File: src/rtl/character_life_controller.sv
`timescale 1ns / 1ps
// -----------------------------------------------------------------------------
// character_life_controller
//
// Sequences the player character's life cycle (alive, dying, respawn,
// invulnerable, game over) from collision events. Keeps score, lives and the
// coin tally, and drives respawn / invincibility / game-over flags to the
// sprite and HUD logic. Every output comes straight from a register.
//
// Ports
//   clk            system clock
//   rst_n          asynchronous reset, active low
//   evt_valid      collision event valid, one clk per event
//   Collision      contact sides {up,down,left,right} = [3:0]
//   Collision_Type object type: 302 monster, 102 coin, others ignored
//   frame_tick     one-clk pulse per video frame
//   restart        one-clk pulse, start a new game
//   State          0 ALIVE, 1 DYING, 2 RESPAWN, 3 INVULN, 4 GAME_OVER
//   Score          score, saturates at 2047
//   Life           remaining lives
//   coin_count     coins toward the next extra life
//   invincible     1 while State==INVULN
//   game_over      1 while State==GAME_OVER
//   respawn        1 for the single clk spent in RESPAWN
// -----------------------------------------------------------------------------
module character_life_controller #(
  parameter int unsigned INIT_LIFE      = 3,
  parameter int unsigned MAX_LIFE       = 99,
  parameter int unsigned COIN_PTS       = 1,
  parameter int unsigned STOMP_PTS      = 3,
  parameter int unsigned COINS_PER_LIFE = 100,
  parameter int unsigned DEATH_TICKS    = 50,
  parameter int unsigned INVULN_TICKS   = 120
) (
  input  logic        clk,
  input  logic        rst_n,
  input  logic        evt_valid,
  input  logic [3:0]  Collision,
  input  logic [10:0] Collision_Type,
  input  logic        frame_tick,
  input  logic        restart,
  output logic [10:0] State,
  output logic [10:0] Score,
  output logic [10:0] Life,
  output logic [6:0]  coin_count,
  output logic        invincible,
  output logic        game_over,
  output logic        respawn
);

  localparam int unsigned TICKS_MAX = (DEATH_TICKS > INVULN_TICKS) ? DEATH_TICKS : INVULN_TICKS;
  localparam int unsigned TIMER_W   = $clog2(TICKS_MAX + 1);

  localparam logic [10:0] TYPE_MONSTER = 11'd302;
  localparam logic [10:0] TYPE_COIN    = 11'd102;

  typedef enum logic [2:0] {
    ALIVE     = 3'd0,
    DYING     = 3'd1,
    RESPAWN   = 3'd2,
    INVULN    = 3'd3,
    GAME_OVER = 3'd4
  } state_t;

  state_t               state_q, state_d;
  logic [10:0]          score_q, score_d;
  logic [10:0]          life_q,  life_d;
  logic [6:0]           coin_q,  coin_d;
  logic [TIMER_W-1:0]   timer_q, timer_d;
  logic                 inv_q, go_q, resp_q;

  // Event decode. Only the "down" contact side distinguishes a stomp from a hit.
  logic is_monster, is_stomp, is_hit, is_coin;
  assign is_monster = evt_valid && (Collision_Type == TYPE_MONSTER);
  assign is_stomp   = is_monster &&  Collision[2];
  assign is_hit     = is_monster && !Collision[2];
  assign is_coin    = evt_valid && (Collision_Type == TYPE_COIN);

  // The other contact sides carry no meaning for this block.
  logic unused_collision;
  assign unused_collision = ^{Collision[3], Collision[1:0]};

  // Score additions use a 12-bit sum so the carry out selects the clamp.
  logic [11:0] stomp_sum, coin_sum;
  logic [10:0] score_stomp, score_coin;
  assign stomp_sum   = {1'b0, score_q} + 12'(STOMP_PTS);
  assign coin_sum    = {1'b0, score_q} + 12'(COIN_PTS);
  assign score_stomp = stomp_sum[11] ? 11'h7FF : stomp_sum[10:0];
  assign score_coin  = coin_sum[11]  ? 11'h7FF : coin_sum[10:0];

  // Coin tally: wrapping the tally awards a life, saturating at MAX_LIFE.
  logic        coin_wrap;
  logic [6:0]  coin_inc;
  logic [10:0] life_bonus;
  assign coin_wrap  = (coin_q == 7'(COINS_PER_LIFE - 1));
  assign coin_inc   = coin_wrap ? 7'd0 : coin_q + 7'd1;
  assign life_bonus = (life_q >= 11'(MAX_LIFE)) ? 11'(MAX_LIFE) : life_q + 11'd1;

  // A timed state expires on the tick that brings the timer to zero.
  logic timer_done;
  assign timer_done = (timer_q == '0) || (frame_tick && (timer_q == TIMER_W'(1)));

  always_comb begin
    // NOTE: every signal driven here gets a default first, so no path
    // leaves one unassigned and no latch is inferred.
    state_d = state_q;
    score_d = score_q;
    life_d  = life_q;
    coin_d  = coin_q;
    timer_d = timer_q;

    if (restart) begin
      score_d = '0;
      life_d  = 11'(INIT_LIFE);
      coin_d  = '0;
      state_d = RESPAWN;
    end else begin
      unique case (state_q)
        ALIVE: begin
          if (is_hit) begin
            // The timer reload wins over a same-cycle tick.
            state_d = DYING;
            life_d  = (life_q == '0) ? '0 : life_q - 11'd1;
            timer_d = TIMER_W'(DEATH_TICKS);
          end else if (is_stomp) begin
            score_d = score_stomp;
          end else if (is_coin) begin
            score_d = score_coin;
            coin_d  = coin_inc;
            if (coin_wrap) life_d = life_bonus;
          end
        end
        DYING: begin
          if (frame_tick && timer_q != '0) timer_d = timer_q - TIMER_W'(1);
          if (timer_done) state_d = (life_q == '0) ? GAME_OVER : RESPAWN;
        end
        RESPAWN: begin
          state_d = INVULN;
          timer_d = TIMER_W'(INVULN_TICKS);
        end
        INVULN: begin
          // Scoring and expiry are independent, so both may land on one edge.
          if (is_stomp) begin
            score_d = score_stomp;
          end else if (is_coin) begin
            score_d = score_coin;
            coin_d  = coin_inc;
            if (coin_wrap) life_d = life_bonus;
          end
          if (frame_tick && timer_q != '0) timer_d = timer_q - TIMER_W'(1);
          if (timer_done) state_d = ALIVE;
        end
        GAME_OVER: ;
        default: state_d = ALIVE;
      endcase
    end
  end

  always_ff @(posedge clk or negedge rst_n) begin
    if (!rst_n) begin
      state_q <= ALIVE;
      score_q <= '0;
      life_q  <= 11'(INIT_LIFE);
      coin_q  <= '0;
      timer_q <= '0;
      inv_q   <= 1'b0;
      go_q    <= 1'b0;
      resp_q  <= 1'b0;
    end else begin
      // NOTE: non-blocking assignments so every register samples the
      // pre-edge values, independent of statement order.
      state_q <= state_d;
      score_q <= score_d;
      life_q  <= life_d;
      coin_q  <= coin_d;
      timer_q <= timer_d;
      // Flags are decoded from the next state so they change with State.
      inv_q   <= (state_d == INVULN);
      go_q    <= (state_d == GAME_OVER);
      resp_q  <= (state_d == RESPAWN);
    end
  end

  assign State      = {8'd0, state_q};
  assign Score      = score_q;
  assign Life       = life_q;
  assign coin_count = coin_q;
  assign invincible = inv_q;
  assign game_over  = go_q;
  assign respawn    = resp_q;

endmodule

File: config.mk
export PLATFORM = asap7
export DESIGN_NAME = character_life_controller
export DESIGN_NICKNAME = d
export VERILOG_FILES = /design/src/rtl/character_life_controller.sv
export SDC_FILE = /design/constraint.sdc
export NUM_CORES = 1
export LEC_CHECK = 0
export ABC_AREA = 1
export BUFFER_PORTS_ARGS = -buffer_cell BUFx2_ASAP7_75t_R
export CORE_MARGIN = 1
export CORE_UTILIZATION = 59
export CORNER = WC
export DETAILED_ROUTE_END_ITERATION = 12
export PLACE_DENSITY = 0.83
export SYNTH_ARGS = -nofsm -noshare
export SYNTH_HDL_FRONTEND = slang
export SYNTH_SLANG_ARGS = --single-unit
export TNS_END_PERCENT = 30
File: constraint.sdc
# times in ps, capacitances in fF
create_clock -name clk -period 538 [get_ports clk]
set_input_delay 134.5 -clock clk [delete_from_list [all_inputs] [get_ports clk]]
set_output_delay 134.5 -clock clk [all_outputs]
set_load 0.5 [all_outputs]
Yosys cells after proc, flatten, opt, wreduce, memory -nomap -nowiden
Cells that the tools add are included.
Cells by class
  equal/unequal tests: 14
  reduce and logical (&&, ||, !) cells: 17
  add/subtract/negate cells: 6
  multiplexer cells: 30
  bitwise logic cells: 1
  $lt $le $gt $ge: 1
Operator list (number)
  2-to-1 mux 11 bit: 13
  2-to-1 mux 7 bit: 7
  case mux 11 bit (2 select lines): 2
  case mux 7 bit (3 select lines): 1
  2-to-1 mux 3 bit: 5
  case mux 3 bit (5 select lines): 1
  case mux 7 bit (2 select lines): 1
  adder 11 x 1 -> 12 bit (second input constant): 1
  adder 11 x 2 -> 12 bit (second input constant): 1
  == test 3 x 2 -> 1 bit (second input constant): 4
  adder 11 x 1 -> 11 bit (second input constant): 1
  == test 11 x 7 -> 1 bit (second input constant): 1
  == test 11 x 9 -> 1 bit (second input constant): 1
  >= comparator 11 x 7 -> 1 bit (second input constant): 1
  logical NOT 11 bit: 1
  subtractor 11 x 1 -> 11 bit (second input constant): 1
  adder 7 x 1 -> 7 bit (second input constant): 1
  == test 7 x 1 -> 1 bit (second input constant): 1
  == test 7 bit (second input constant): 1
  logical NOT 7 bit: 1
  nonzero test 7 bit: 1
  subtractor 7 x 1 -> 7 bit (second input constant): 1
  == test 3 bit (second input constant): 2
  logical AND 1 bit: 6
  other kinds (12): 13
Word-level totals
  flip-flop bits (word level): 42
  bits of input ports: 20
  output and inout port bits: 43

Logic depth before layout (Yosys ltp)
Gate-level depths: netlist of run 1.
  word-level depth: 8
  depth in mapped cells: 10
  gate-level depth less buffers: 10

Worst setup path after synthesis of run 1
OpenSTA, ideal clock, no wires.
  kind: in2reg
  start: input Collision_Type[0]
  end: register score_q[3], in the netlist Score[3]
  path buffers: 1
  required time: 500.8 ps
  stages: 10
  library setup time: 37.2 ps
  arrival: 431.0 ps
  slack: 69.7 ps
  cells stage by stage: INVx1 NAND2x1 NOR2x2 NAND3x2 NAND2x1 OA21x2 INVx3 BUFx12f NAND2x1 OAI21x1
Between the ends
  cells in the longest elaborated chain, start to end: 7
Ends and longest elaborated chain
  start: declaration: RTL line 39  | input logic [10:0] Collision_Type,
  == test 11 x 7 -> 1 bit or == test 11 x 9 -> 1 bit (tied branches): RTL line 77, 74
  logical AND 1 bit (on tied branches): RTL line 77, 74
  2-to-1 mux 11 bit or logical AND 1 bit (tied branches)
  2-to-1 mux 11 bit: RTL line 125  | end else if (is_stomp) begin
  2-to-1 mux 11 bit: RTL line 120  | if (is_hit) begin
  case mux 11 bit (2 select lines): RTL line 118  | unique case (state_q)
  2-to-1 mux 11 bit: RTL line 112  | if (restart) begin
  end signal: assignment: RTL line 173  | score_q <= score_d;
  end: declaration: RTL line 66  | logic [10:0] score_q, score_d;
Several ways; a longest one is shown, not always the timed one. The select of a mux whose other input is x is not followed.
A chain may end at the register's enable or synchronous reset.

Worst setup path after layout of run 1
  start: register life_q[2], in the netlist Life[2]
  end: output Life[2]
RTL lines
  start: declaration: RTL line 67  | logic [10:0] life_q, life_d;
  start signal: assignment: RTL line 163  | life_q <= 11'(INIT_LIFE);
  start signal: assignment: RTL line 174  | life_q <= life_d;
  end: declaration: RTL line 44  | output logic [10:0] Life,
No word-level cell between the ends.

==> results of run 1 <==
[synthesized netlist by cell type]
cell / count
NAND2x1: 76
TIELOx1: 1
BUFx12f: 1
BUFx3: 2
NAND3x1: 12
AND4x1: 5
INVx1: 65
OAI21x1: 61
AOI22x1: 2
INVx2: 13
AND3x1: 10
AOI211x1: 1
NAND3x2: 4
AND3x4: 1
INVx4: 1
OAI22x1: 2
NOR2x2: 5
TIEHIx1: 1
NOR3x1: 3
AND2x2: 22
DFFASRHQNx1: 41
BUFx4f: 1
AO32x1: 1
AO21x1: 16
OR3x1: 9
BUFx6f: 3
NOR2x1: 59
AOI21x1: 30
OA21x2: 12
BUFx2: 12
NAND2x2: 7
XNOR2x2: 2
XOR2x2: 14
OR2x2: 5
INVx3: 2
[logic make-up (layout without fill, tap and decap cells)]
group | after synthesis | count (layout) | synth area share (%)
AO/OA/AOI/OAI | 125 | 125 | 23.6
XOR/XNOR | 16 | 16 | 4.29
buffers and inverters | 100 | 151 | 9.52
flip-flops | 41 | 41 | 26.0
other | 2 | 49 | 0.146
AND/OR/NAND/NOR | 218 | 218 | 36.5
[flip-flops by register name (all words and copies together) (netlist names)]
name,count
state_q,2
timer_q,7
Score,11
Life,11
invincible,1
game_over,1
respawn,1
coin_count,7
[layout make-up]
type | count | area, um2
repair buffers | 62 | 4.62
multi-input cells | 359 | 38.5
inverters | 81 | 3.83
clock buffers | 5 | 0.365
fillers | 546 | 32.9
tie cells | 49 | 2.14
flip-flops and latches | 41 | 15.5
clock inverters | 3 | 0.262
well taps | 74 | 2.16
[worst max-delay path, stage by stage, from the launching register on]
cell,delay [ps]
DFFASRHQNx1,129
BUFx2,57
INVx1,57
BUFx2,48
[worst max-delay path by stage]
stage | start | endpoint | slack, ps | depth (start not counted)
2_1_floorplan | Collision_Type[0] | Score[3] | 70 | 10
3_3_place_gp | Collision_Type[4] | Life[7] | 34 | 11
3_5_place_dp | Collision_Type[0] | timer_q[0] | 28 | 12
4_1_cts | Life[2] | Life[2] | 24 | 3
5_1_grt | Life[2] | Life[2] | 10 | 3
6_report | Life[2] | Life[2] | 26 | 3
[stage by stage]
step                      hold WS (ps)  instances  util [%]  instance area (um2)
final                             61.2        674      67.2                 67.5
after global routing              62.0        674      67.2                 67.5
after CTS                         64.1        674      67.2                 67.5
after detailed placement          88.1        666      66.6                 66.8
after global placement            85.8        666      66.6                 66.8
after floorplan                   81.6        549         -                 61.9
[power groups by stage]
stage	sequential, mW	combinational [mW]	clock [mW]
finish	0.0641	0.0657	0.0365
global route	0.0648	0.0698	0.0392
CTS	0.0641	0.0659	0.0373
detailed placement	0.0657	0.0658	0
global placement	0.0655	0.0648	0
floorplan	0.0645	0.0562	0
[layer usage]
layer	up-vias	part of all wire, %
M1	1725	-
M2	2327	35
M3	247	53
M4	43	9.6
M5	0	2.9
M6	0	0
M7	-	0
==> flow_metrics.py, run 1 <==
metrics = {
    "status": {
        "outcome": "finished clean",
    },
    "worst_setup_path": {
        "rr_endpoint": "Life[0]",
        "path_class": "flop to output port",
        "r2r-start": "state_q[1]",
        "cp.required_ps": 404,
        "reg2regPathDepth": 6,
        "start_kind": "flop",
        "cp_max_fo": 7,
        "endpoint_kind": "output port",
        "crit_arrival_ps": 377,
        "r2r_setup_slack_ps": 40,
    },
    "synth": {
        "synth.largest_area_cell": "DFFASRHQNx1",
        "yosys_register_bits": 41,
        "synth_area_leaders": "DFFASRHQNx1, OAI21x1, NAND2x1",
        "synth_area_um2": 59.9,
        "ys_types": 35,
        "ys.warnings.count": 1,
        "ys_seq_area_share_pct": 26.0,
        "synth_top_area_share_pct": 26.0,
        "syn_inst": 502,
        "avgSynthCellArea_um2": 0.119,
    },
    "global_routing": {
        "grt_util_m2_pct": 20.9,
        "grt_pass1_vias": 4226,
        "use_m3_pct": 20.5,
        "grt_pass1_wl_um": 1860,
        "grt_use_total_pct": 9.44,
        "grt_max_degree": 25,
        "use_m4_pct": 2.27,
        "grt_overflow": 0,
        "grt.busiest_layer": "M2",
    },
    "power": {
        "power_uw": 166,
        "sw_frac_of_total_pct": 42.8,
        "clock_power_share_pct": 22.0,
        "vdd_drop_max_mv": 1.52,
        "power_frac_comb_pct": 39.5,
        "net-switching-power_uw": 71.1,
        "leakagePower_nw": 760,
        "pwr-share-seq_pct": 38.5,
        "p_int_uw": 94.4,
        "cellPowerDensity_nw_per_um2": 2470,
    },
    "clock_network": {
        "cts_buffer_depth": 2,
        "clock_latency_ps": 87,
        "path_clk_slew_ps": 69,
        "htree_levels": 2,
        "cts_setup_buffers": 0,
        "tritoncts": "done",
        "ctsRootBufferMaster": "BUFx2",
        "hold_buffers": 0,
        "cts-resized-gates": 0,
        "cts_made_buffers": 5,
        "cts.sinks": 41,
    },
    "sta": {
        "rsz0062_at_grt": "no",
        "fin_ws_ps": 26.2,
        "slew_viol_final": 0,
        "final_hold_viol_count": 0,
        "fin_crit_sh_pct": 95.1,
        "tightest_slew_ps": 175,
        "finalSetupViolations": 0,
        "relSlewSlack_pct": 45.3,
        "fin_crit_ps": 512,
        "timing.fmax_mhz": 1950,
        "skew_ps": 11.2,
        "setup_tns_ps": 0,
    },
    "drt": {
        "drtAntennaViolNets": 0,
        "wl_m3_um": 570,
        "vias": 4342,
        "drcViolationCount": 0,
        "routedWlPerCell_um": 1.61,
        "drtPass1Iterations": 4,
        "wl_m2_um": 376,
        "drt_iter0_drc": 83,
        "wl_um": 1080,
        "m4_length_um": 104,
        "viasPerCell": 6.44,
    },
    "finish": {
        "n_antenna_cell": 0,
        "area_growth_pct": 12.7,
        "final_common_cell": "NAND2x1",
        "drive_above_1_share_pct": 26.3,
        "mostFrequentLayoutCells": "NAND2x1, INVx1, BUFx2",
        "final_net_count": 619,
    },
    "placed_design": {
        "portBuffers": 51,
        "gp_congestion": 0.543,
        "pre_cts_slack_ps": 28.4,
        "hpwl_um": 897,
    },
    "die": {
        "core_region_area_um2": 100,
        "dieWidth_um": 12.1,
        "rows": 37,
        "dieHeight_um": 12.1,
        "initial_core_util_pct": 59.7,
        "dieArea_um2": 146,
        "io_pins": 63,
    },
    "job": {
        "maxCapViolCount": 0,
    },
    "hold_path": {
        "hp-class": "input port to async pin",
    },
}
Note: power is estimated with default switching activity, not from simulation.
==> run 2: changes to the inputs <==
--- a/config.mk
+++ b/config.mk
@@ -8,10 +8,9 @@
 export ABC_AREA = 1
 export BUFFER_PORTS_ARGS = -buffer_cell BUFx2_ASAP7_75t_R
 export CORE_MARGIN = 1
-export CORE_UTILIZATION = 59
+export CORE_UTILIZATION = 28
 export CORNER = WC
 export DETAILED_ROUTE_END_ITERATION = 12
-export PLACE_DENSITY = 0.83
 export SYNTH_ARGS = -nofsm -noshare
 export SYNTH_HDL_FRONTEND = slang
 export SYNTH_SLANG_ARGS = --single-unit
==> flow_metrics.py, run 2 (synthesized netlist as in run 1, its figures left out) <==
metrics = {
    "drt": {
        "wl_um": 1220,
        "drtPass1Iterations": 3,
        "drtAntennaViolNets": 0,
        "drt_iter0_drc": 98,
        "wl_m3_um": 561,
        "drcViolationCount": 0,
        "m4_length_um": 83,
        "wl_m2_um": 537,
        "viasPerCell": 6.16,
        "routedWlPerCell_um": 1.73,
        "vias": 4350,
    },
    "global_routing": {
        "grt_max_degree": 22,
        "grt_pass1_vias": 4105,
        "grt_overflow": 0,
        "grt_pass1_wl_um": 1990,
        "grt_use_total_pct": 5.47,
    },
    "clock_network": {
        "cts_setup_buffers": 0,
        "tritoncts": "done",
        "ctsRootBufferMaster": "BUFx4",
        "cts.sinks": 41,
        "clock_latency_ps": 84,
        "hold_buffers": 0,
        "cts_buffer_depth": 2,
        "htree_levels": 2,
        "cts-resized-gates": 0,
        "path_clk_slew_ps": 40,
        "cts_made_buffers": 5,
    },
    "sta": {
        "relSlewSlack_pct": 46.1,
        "skew_ps": 6.35,
        "setup_tns_ps": 0,
        "finalSetupViolations": 0,
        "fin_hold_ws_ps": 66.6,
        "tightest_slew_ps": 173,
        "timing.fmax_mhz": 1990,
        "final_hold_viol_count": 0,
        "slew_viol_final": 0,
        "fin_crit_ps": 503,
        "fin_crit_sh_pct": 93.5,
        "rsz0062_at_grt": "no",
    },
    "worst_setup_path": {
        "cp_max_fo": 7,
        "crit_family": "buffers and inverters",
        "reg2regPathDepth": 7,
        "r2r_setup_slack_ps": 39,
        "cp_num_buf_inv": 3,
        "path_common_cell": "BUFx2",
        "endpoint_kind": "output port",
        "crit_arrival_ps": 369,
        "worstPathCellList": "BUFx2 -> INVx1 -> BUFx2",
        "start_kind": "flop",
        "path_class": "flop to output port",
        "cp.required_ps": 404,
        "critical_path.slowest_cell": "DFFASRHQNx1",
        "critPathLaunch": "Life[2]",
        "rr_endpoint": "Score[1]",
        "critPathMaxStageDelay_ps": 123,
        "r2r-start": "state_q[1]",
        "crit_cells": 3,
    },
    "power": {
        "power_uw": 174,
        "vdd_drop_max_mv": 0.839,
        "leakagePower_nw": 761,
        "cellPowerDensity_nw_per_um2": 2550,
    },
    "placed_design": {
        "gp_congestion": 0.562,
        "portBuffers": 51,
        "hpwl_um": 1010,
    },
    "status": {
        "outcome": "finished clean",
    },
    "hold_path": {
        "hold_start": "restart",
        "min_to": "Score[10]",
        "hp-class": "input port to flop",
        "min_path_cells": 2,
    },
    "die": {
        "dieWidth_um": 16.6,
        "initial_core_util_pct": 28.7,
        "io_pins": 63,
        "dieHeight_um": 16.6,
        "rows": 53,
        "core_region_area_um2": 209,
        "dieArea_um2": 276,
    },
    "finish": {
        "drive_above_1_share_pct": 26.3,
        "n_antenna_cell": 0,
        "post-route-util_pct": 32.8,
        "mostFrequentLayoutCells": "NAND2x1, INVx1, BUFx2",
        "area_growth_pct": 14.4,
        "final_net_count": 619,
        "fillers": 1044,
        "final_common_cell": "NAND2x1",
    },
    "job": {
        "maxCapViolCount": 0,
    },
}
==> run 2: cell count changes in the layout (fill, tap and decap cells not counted) <==
| cell | before | now |
|---|---|---|
| BUFx3 | 2 | 1 |
| INVx3 | 4 | 3 |
| BUFx2 | 64 | 62 |
| BUFx6f | 1 | 0 |
| BUFx4 | 0 | 5 |
| INVx6 | 1 | 0 |
| BUFx8 | 0 | 1 |
==> run 2: layout make-up <==
cell class,count,area [um2],area share (%)
Clock buffer,7,0.758,1.11
Multi-Input combinational cell,359,38.5,56.3
Timing Repair Buffer,62,4.53,6.62
Inverter,81,3.83,5.60
Tap cell,106,3.09,4.51
Clock inverter,1,0.0729,0.106
Sequential cell,41,15.5,22.7
Tie cell,49,2.14,3.13
==> run 2: report_power, final <==
part / total [mW] / switching [mW] / internal (mW)
registers: 0.0642 / 0.00755 / 0.0566
logic: 0.0657 / 0.0374 / 0.0277
clock network: 0.0445 / 0.0244 / 0.0201
total: 0.174 / 0.0693 / 0.104
==> run 2: per-stage QoR <==
stage / instances / setup WS (ps) / area [um2]
global route: 706 / 15.2 / 68.5
global placement: 698 / 8.02 / 67.7
floorplan: 549 / 69.7 / 61.9
finish: 706 / 34.9 / 68.5
detailed placement: 698 / 5.01 / 67.7
CTS: 706 / 35.7 / 68.5
==> run 2: per-layer routing <==
layer | GRT usage, % | part of all wire [%]
M3 | 10.2 | 46
M5 | 1.33 | 3.0
M4 | 1.70 | 6.8
M6 | 0 | 0
M2 | 13.5 | 44
M7 | 0 | 0
==> run 2: worst max-delay path by stage <==
| stage | to |
|---|---|
| detailed placement | Score[0] |
| floorplan | Score[3] |
| global placement | Score[0] |
| global route | Score[1] |
| finish | Life[2] |
| CTS | Life[2] |
==> run 3: changes to the inputs <==
--- a/config.mk
+++ b/config.mk
@@ -10,7 +10,9 @@
 export CORE_MARGIN = 1
 export CORE_UTILIZATION = 28
 export CORNER = WC
+export CTS_CLUSTER_DIAMETER = 40
 export DETAILED_ROUTE_END_ITERATION = 12
+export GPL_TIMING_DRIVEN = 0
 export SYNTH_ARGS = -nofsm -noshare
 export SYNTH_HDL_FRONTEND = slang
 export SYNTH_SLANG_ARGS = --single-unit
==> flow_metrics.py, run 3 (synthesized netlist as in run 1, its figures left out) <==
metrics = {
    "status": {
        "outcome": "finished clean",
    },
    "sta": {
        "fin_crit_ps": 478,
        "relSlewSlack_pct": 48.5,
        "tightest_slew_ps": 165,
        "finalSetupViolations": 0,
        "timing.fmax_mhz": 2090,
        "fin_hold_ws_ps": 50.2,
        "final_hold_viol_count": 0,
        "skew_ps": 5.24,
        "setup_tns_ps": 0,
        "rsz0062_at_grt": "no",
        "slew_viol_final": 0,
        "fin_crit_sh_pct": 88.9,
    },
    "clock_network": {
        "ctsRootBufferMaster": "BUFx4",
        "clock_latency_ps": 84,
        "cts_made_buffers": 5,
        "htree_levels": 2,
        "cts.sinks": 41,
        "cts_setup_buffers": 0,
        "cts_buffer_depth": 2,
        "path_clk_slew_ps": 39,
        "tritoncts": "done",
        "hold_buffers": 0,
        "cts-resized-gates": 0,
    },
    "power": {
        "power_uw": 184,
        "leakagePower_nw": 805,
        "vdd_drop_max_mv": 0.796,
        "cellPowerDensity_nw_per_um2": 2630,
    },
    "die": {
        "io_pins": 63,
        "dieArea_um2": 276,
        "initial_core_util_pct": 28.7,
        "rows": 53,
        "core_region_area_um2": 209,
        "dieWidth_um": 16.6,
        "dieHeight_um": 16.6,
    },
    "global_routing": {
        "grt_overflow": 0,
        "grt_use_total_pct": 5.48,
        "grt.busiest_layer": "M2",
        "use_m4_pct": 1.84,
        "grt_pass1_vias": 4121,
        "grt_pass1_wl_um": 1990,
        "use_m3_pct": 10.2,
        "grt_util_m2_pct": 13.3,
        "grt_max_degree": 42,
    },
    "drt": {
        "drtAntennaViolNets": 0,
        "drtPass1Iterations": 4,
        "viasPerCell": 6.02,
        "drt_iter0_drc": 81,
        "vias": 4302,
        "drcViolationCount": 0,
        "wl_um": 1210,
        "routedWlPerCell_um": 1.69,
    },
    "worst_setup_path": {
        "cp_num_buf_inv": 3,
        "path_class": "flop to output port",
        "cp_max_fo": 6,
        "cp.required_ps": 404,
        "crit_cells": 3,
        "rr_endpoint": "Score[0]",
        "critPathMaxStageDelay_ps": 123,
        "r2r_setup_slack_ps": 61,
        "r2r-start": "Score[0]",
        "start_kind": "flop",
        "path_common_cell": "BUFx2",
        "reg2regPathDepth": 9,
        "crit_family": "buffers and inverters",
        "worstPathCellList": "INVx1 -> BUFx2 -> BUFx2",
        "endpoint_kind": "output port",
        "crit_arrival_ps": 344,
        "critical_path.slowest_cell": "DFFASRHQNx1",
    },
    "finish": {
        "regArea_um2": 15.5,
        "final_net_count": 628,
        "post-route-util_pct": 33.6,
        "final_common_cell": "NAND2x1",
        "area_growth_pct": 17.1,
        "fillers": 1067,
        "drive_above_1_share_pct": 27.4,
        "multi_input_area_um2": 38.5,
        "n_antenna_cell": 0,
        "mostFrequentLayoutCells": "NAND2x1, INVx1, BUFx2",
    },
    "placed_design": {
        "hpwl_um": 968,
        "portBuffers": 50,
        "gp_congestion": 0.556,
    },
    "hold_path": {
        "hp-class": "input port to async pin",
    },
    "job": {
        "maxCapViolCount": 0,
    },
}
## run 3: cell type report
type	instances	area share (%)
Multi-Input combinational cell	359	55.0
Sequential cell	41	22.2
Timing Repair Buffer	52	5.86
Inverter	81	5.47
Tap cell	106	4.41
Tie cell	49	3.06
Buffer	19	2.66
Clock buffer	8	1.41
## run 3: routing by layer
layer | routed length (um) | vias up
M6 | 0 | 0
M5 | 38 | 0
M1 | - | 1743
M7 | 0 | -
M3 | 554 | 161
M4 | 81 | 41
M2 | 534 | 2357
## run 3: how the worst max path moves through the flow
stage                                 start       end
after CTS                         game_over  State[2]
after global placement    Collision_Type[9]  Score[0]
after floorplan           Collision_Type[0]  Score[3]
after detailed placement  Collision_Type[0]  Score[1]
after global routing                Life[0]   Life[7]
final                             game_over  State[2]
## run 3: metrics by stage
| step | std cells | instance area (um2) | setup slack, ps |
|---|---|---|---|
| finish | 715 | 70.1 | 59.7 |
| global route | 715 | 70.1 | 34.4 |
| CTS | 713 | 69.7 | 52.5 |
| detailed placement | 705 | 68.7 | -1.71 |
| global placement | 705 | 68.7 | -0.800 |
| floorplan | 549 | 61.9 | 69.7 |
## run 3: report_power, final
group	leakage (nW)	switching [mW]	internal [mW]
Clock	17.7	0.0247	0.0267
Sequential	85.4	0.00735	0.0566
Combinational	702	0.0381	0.0300
Total	805	0.0702	0.113
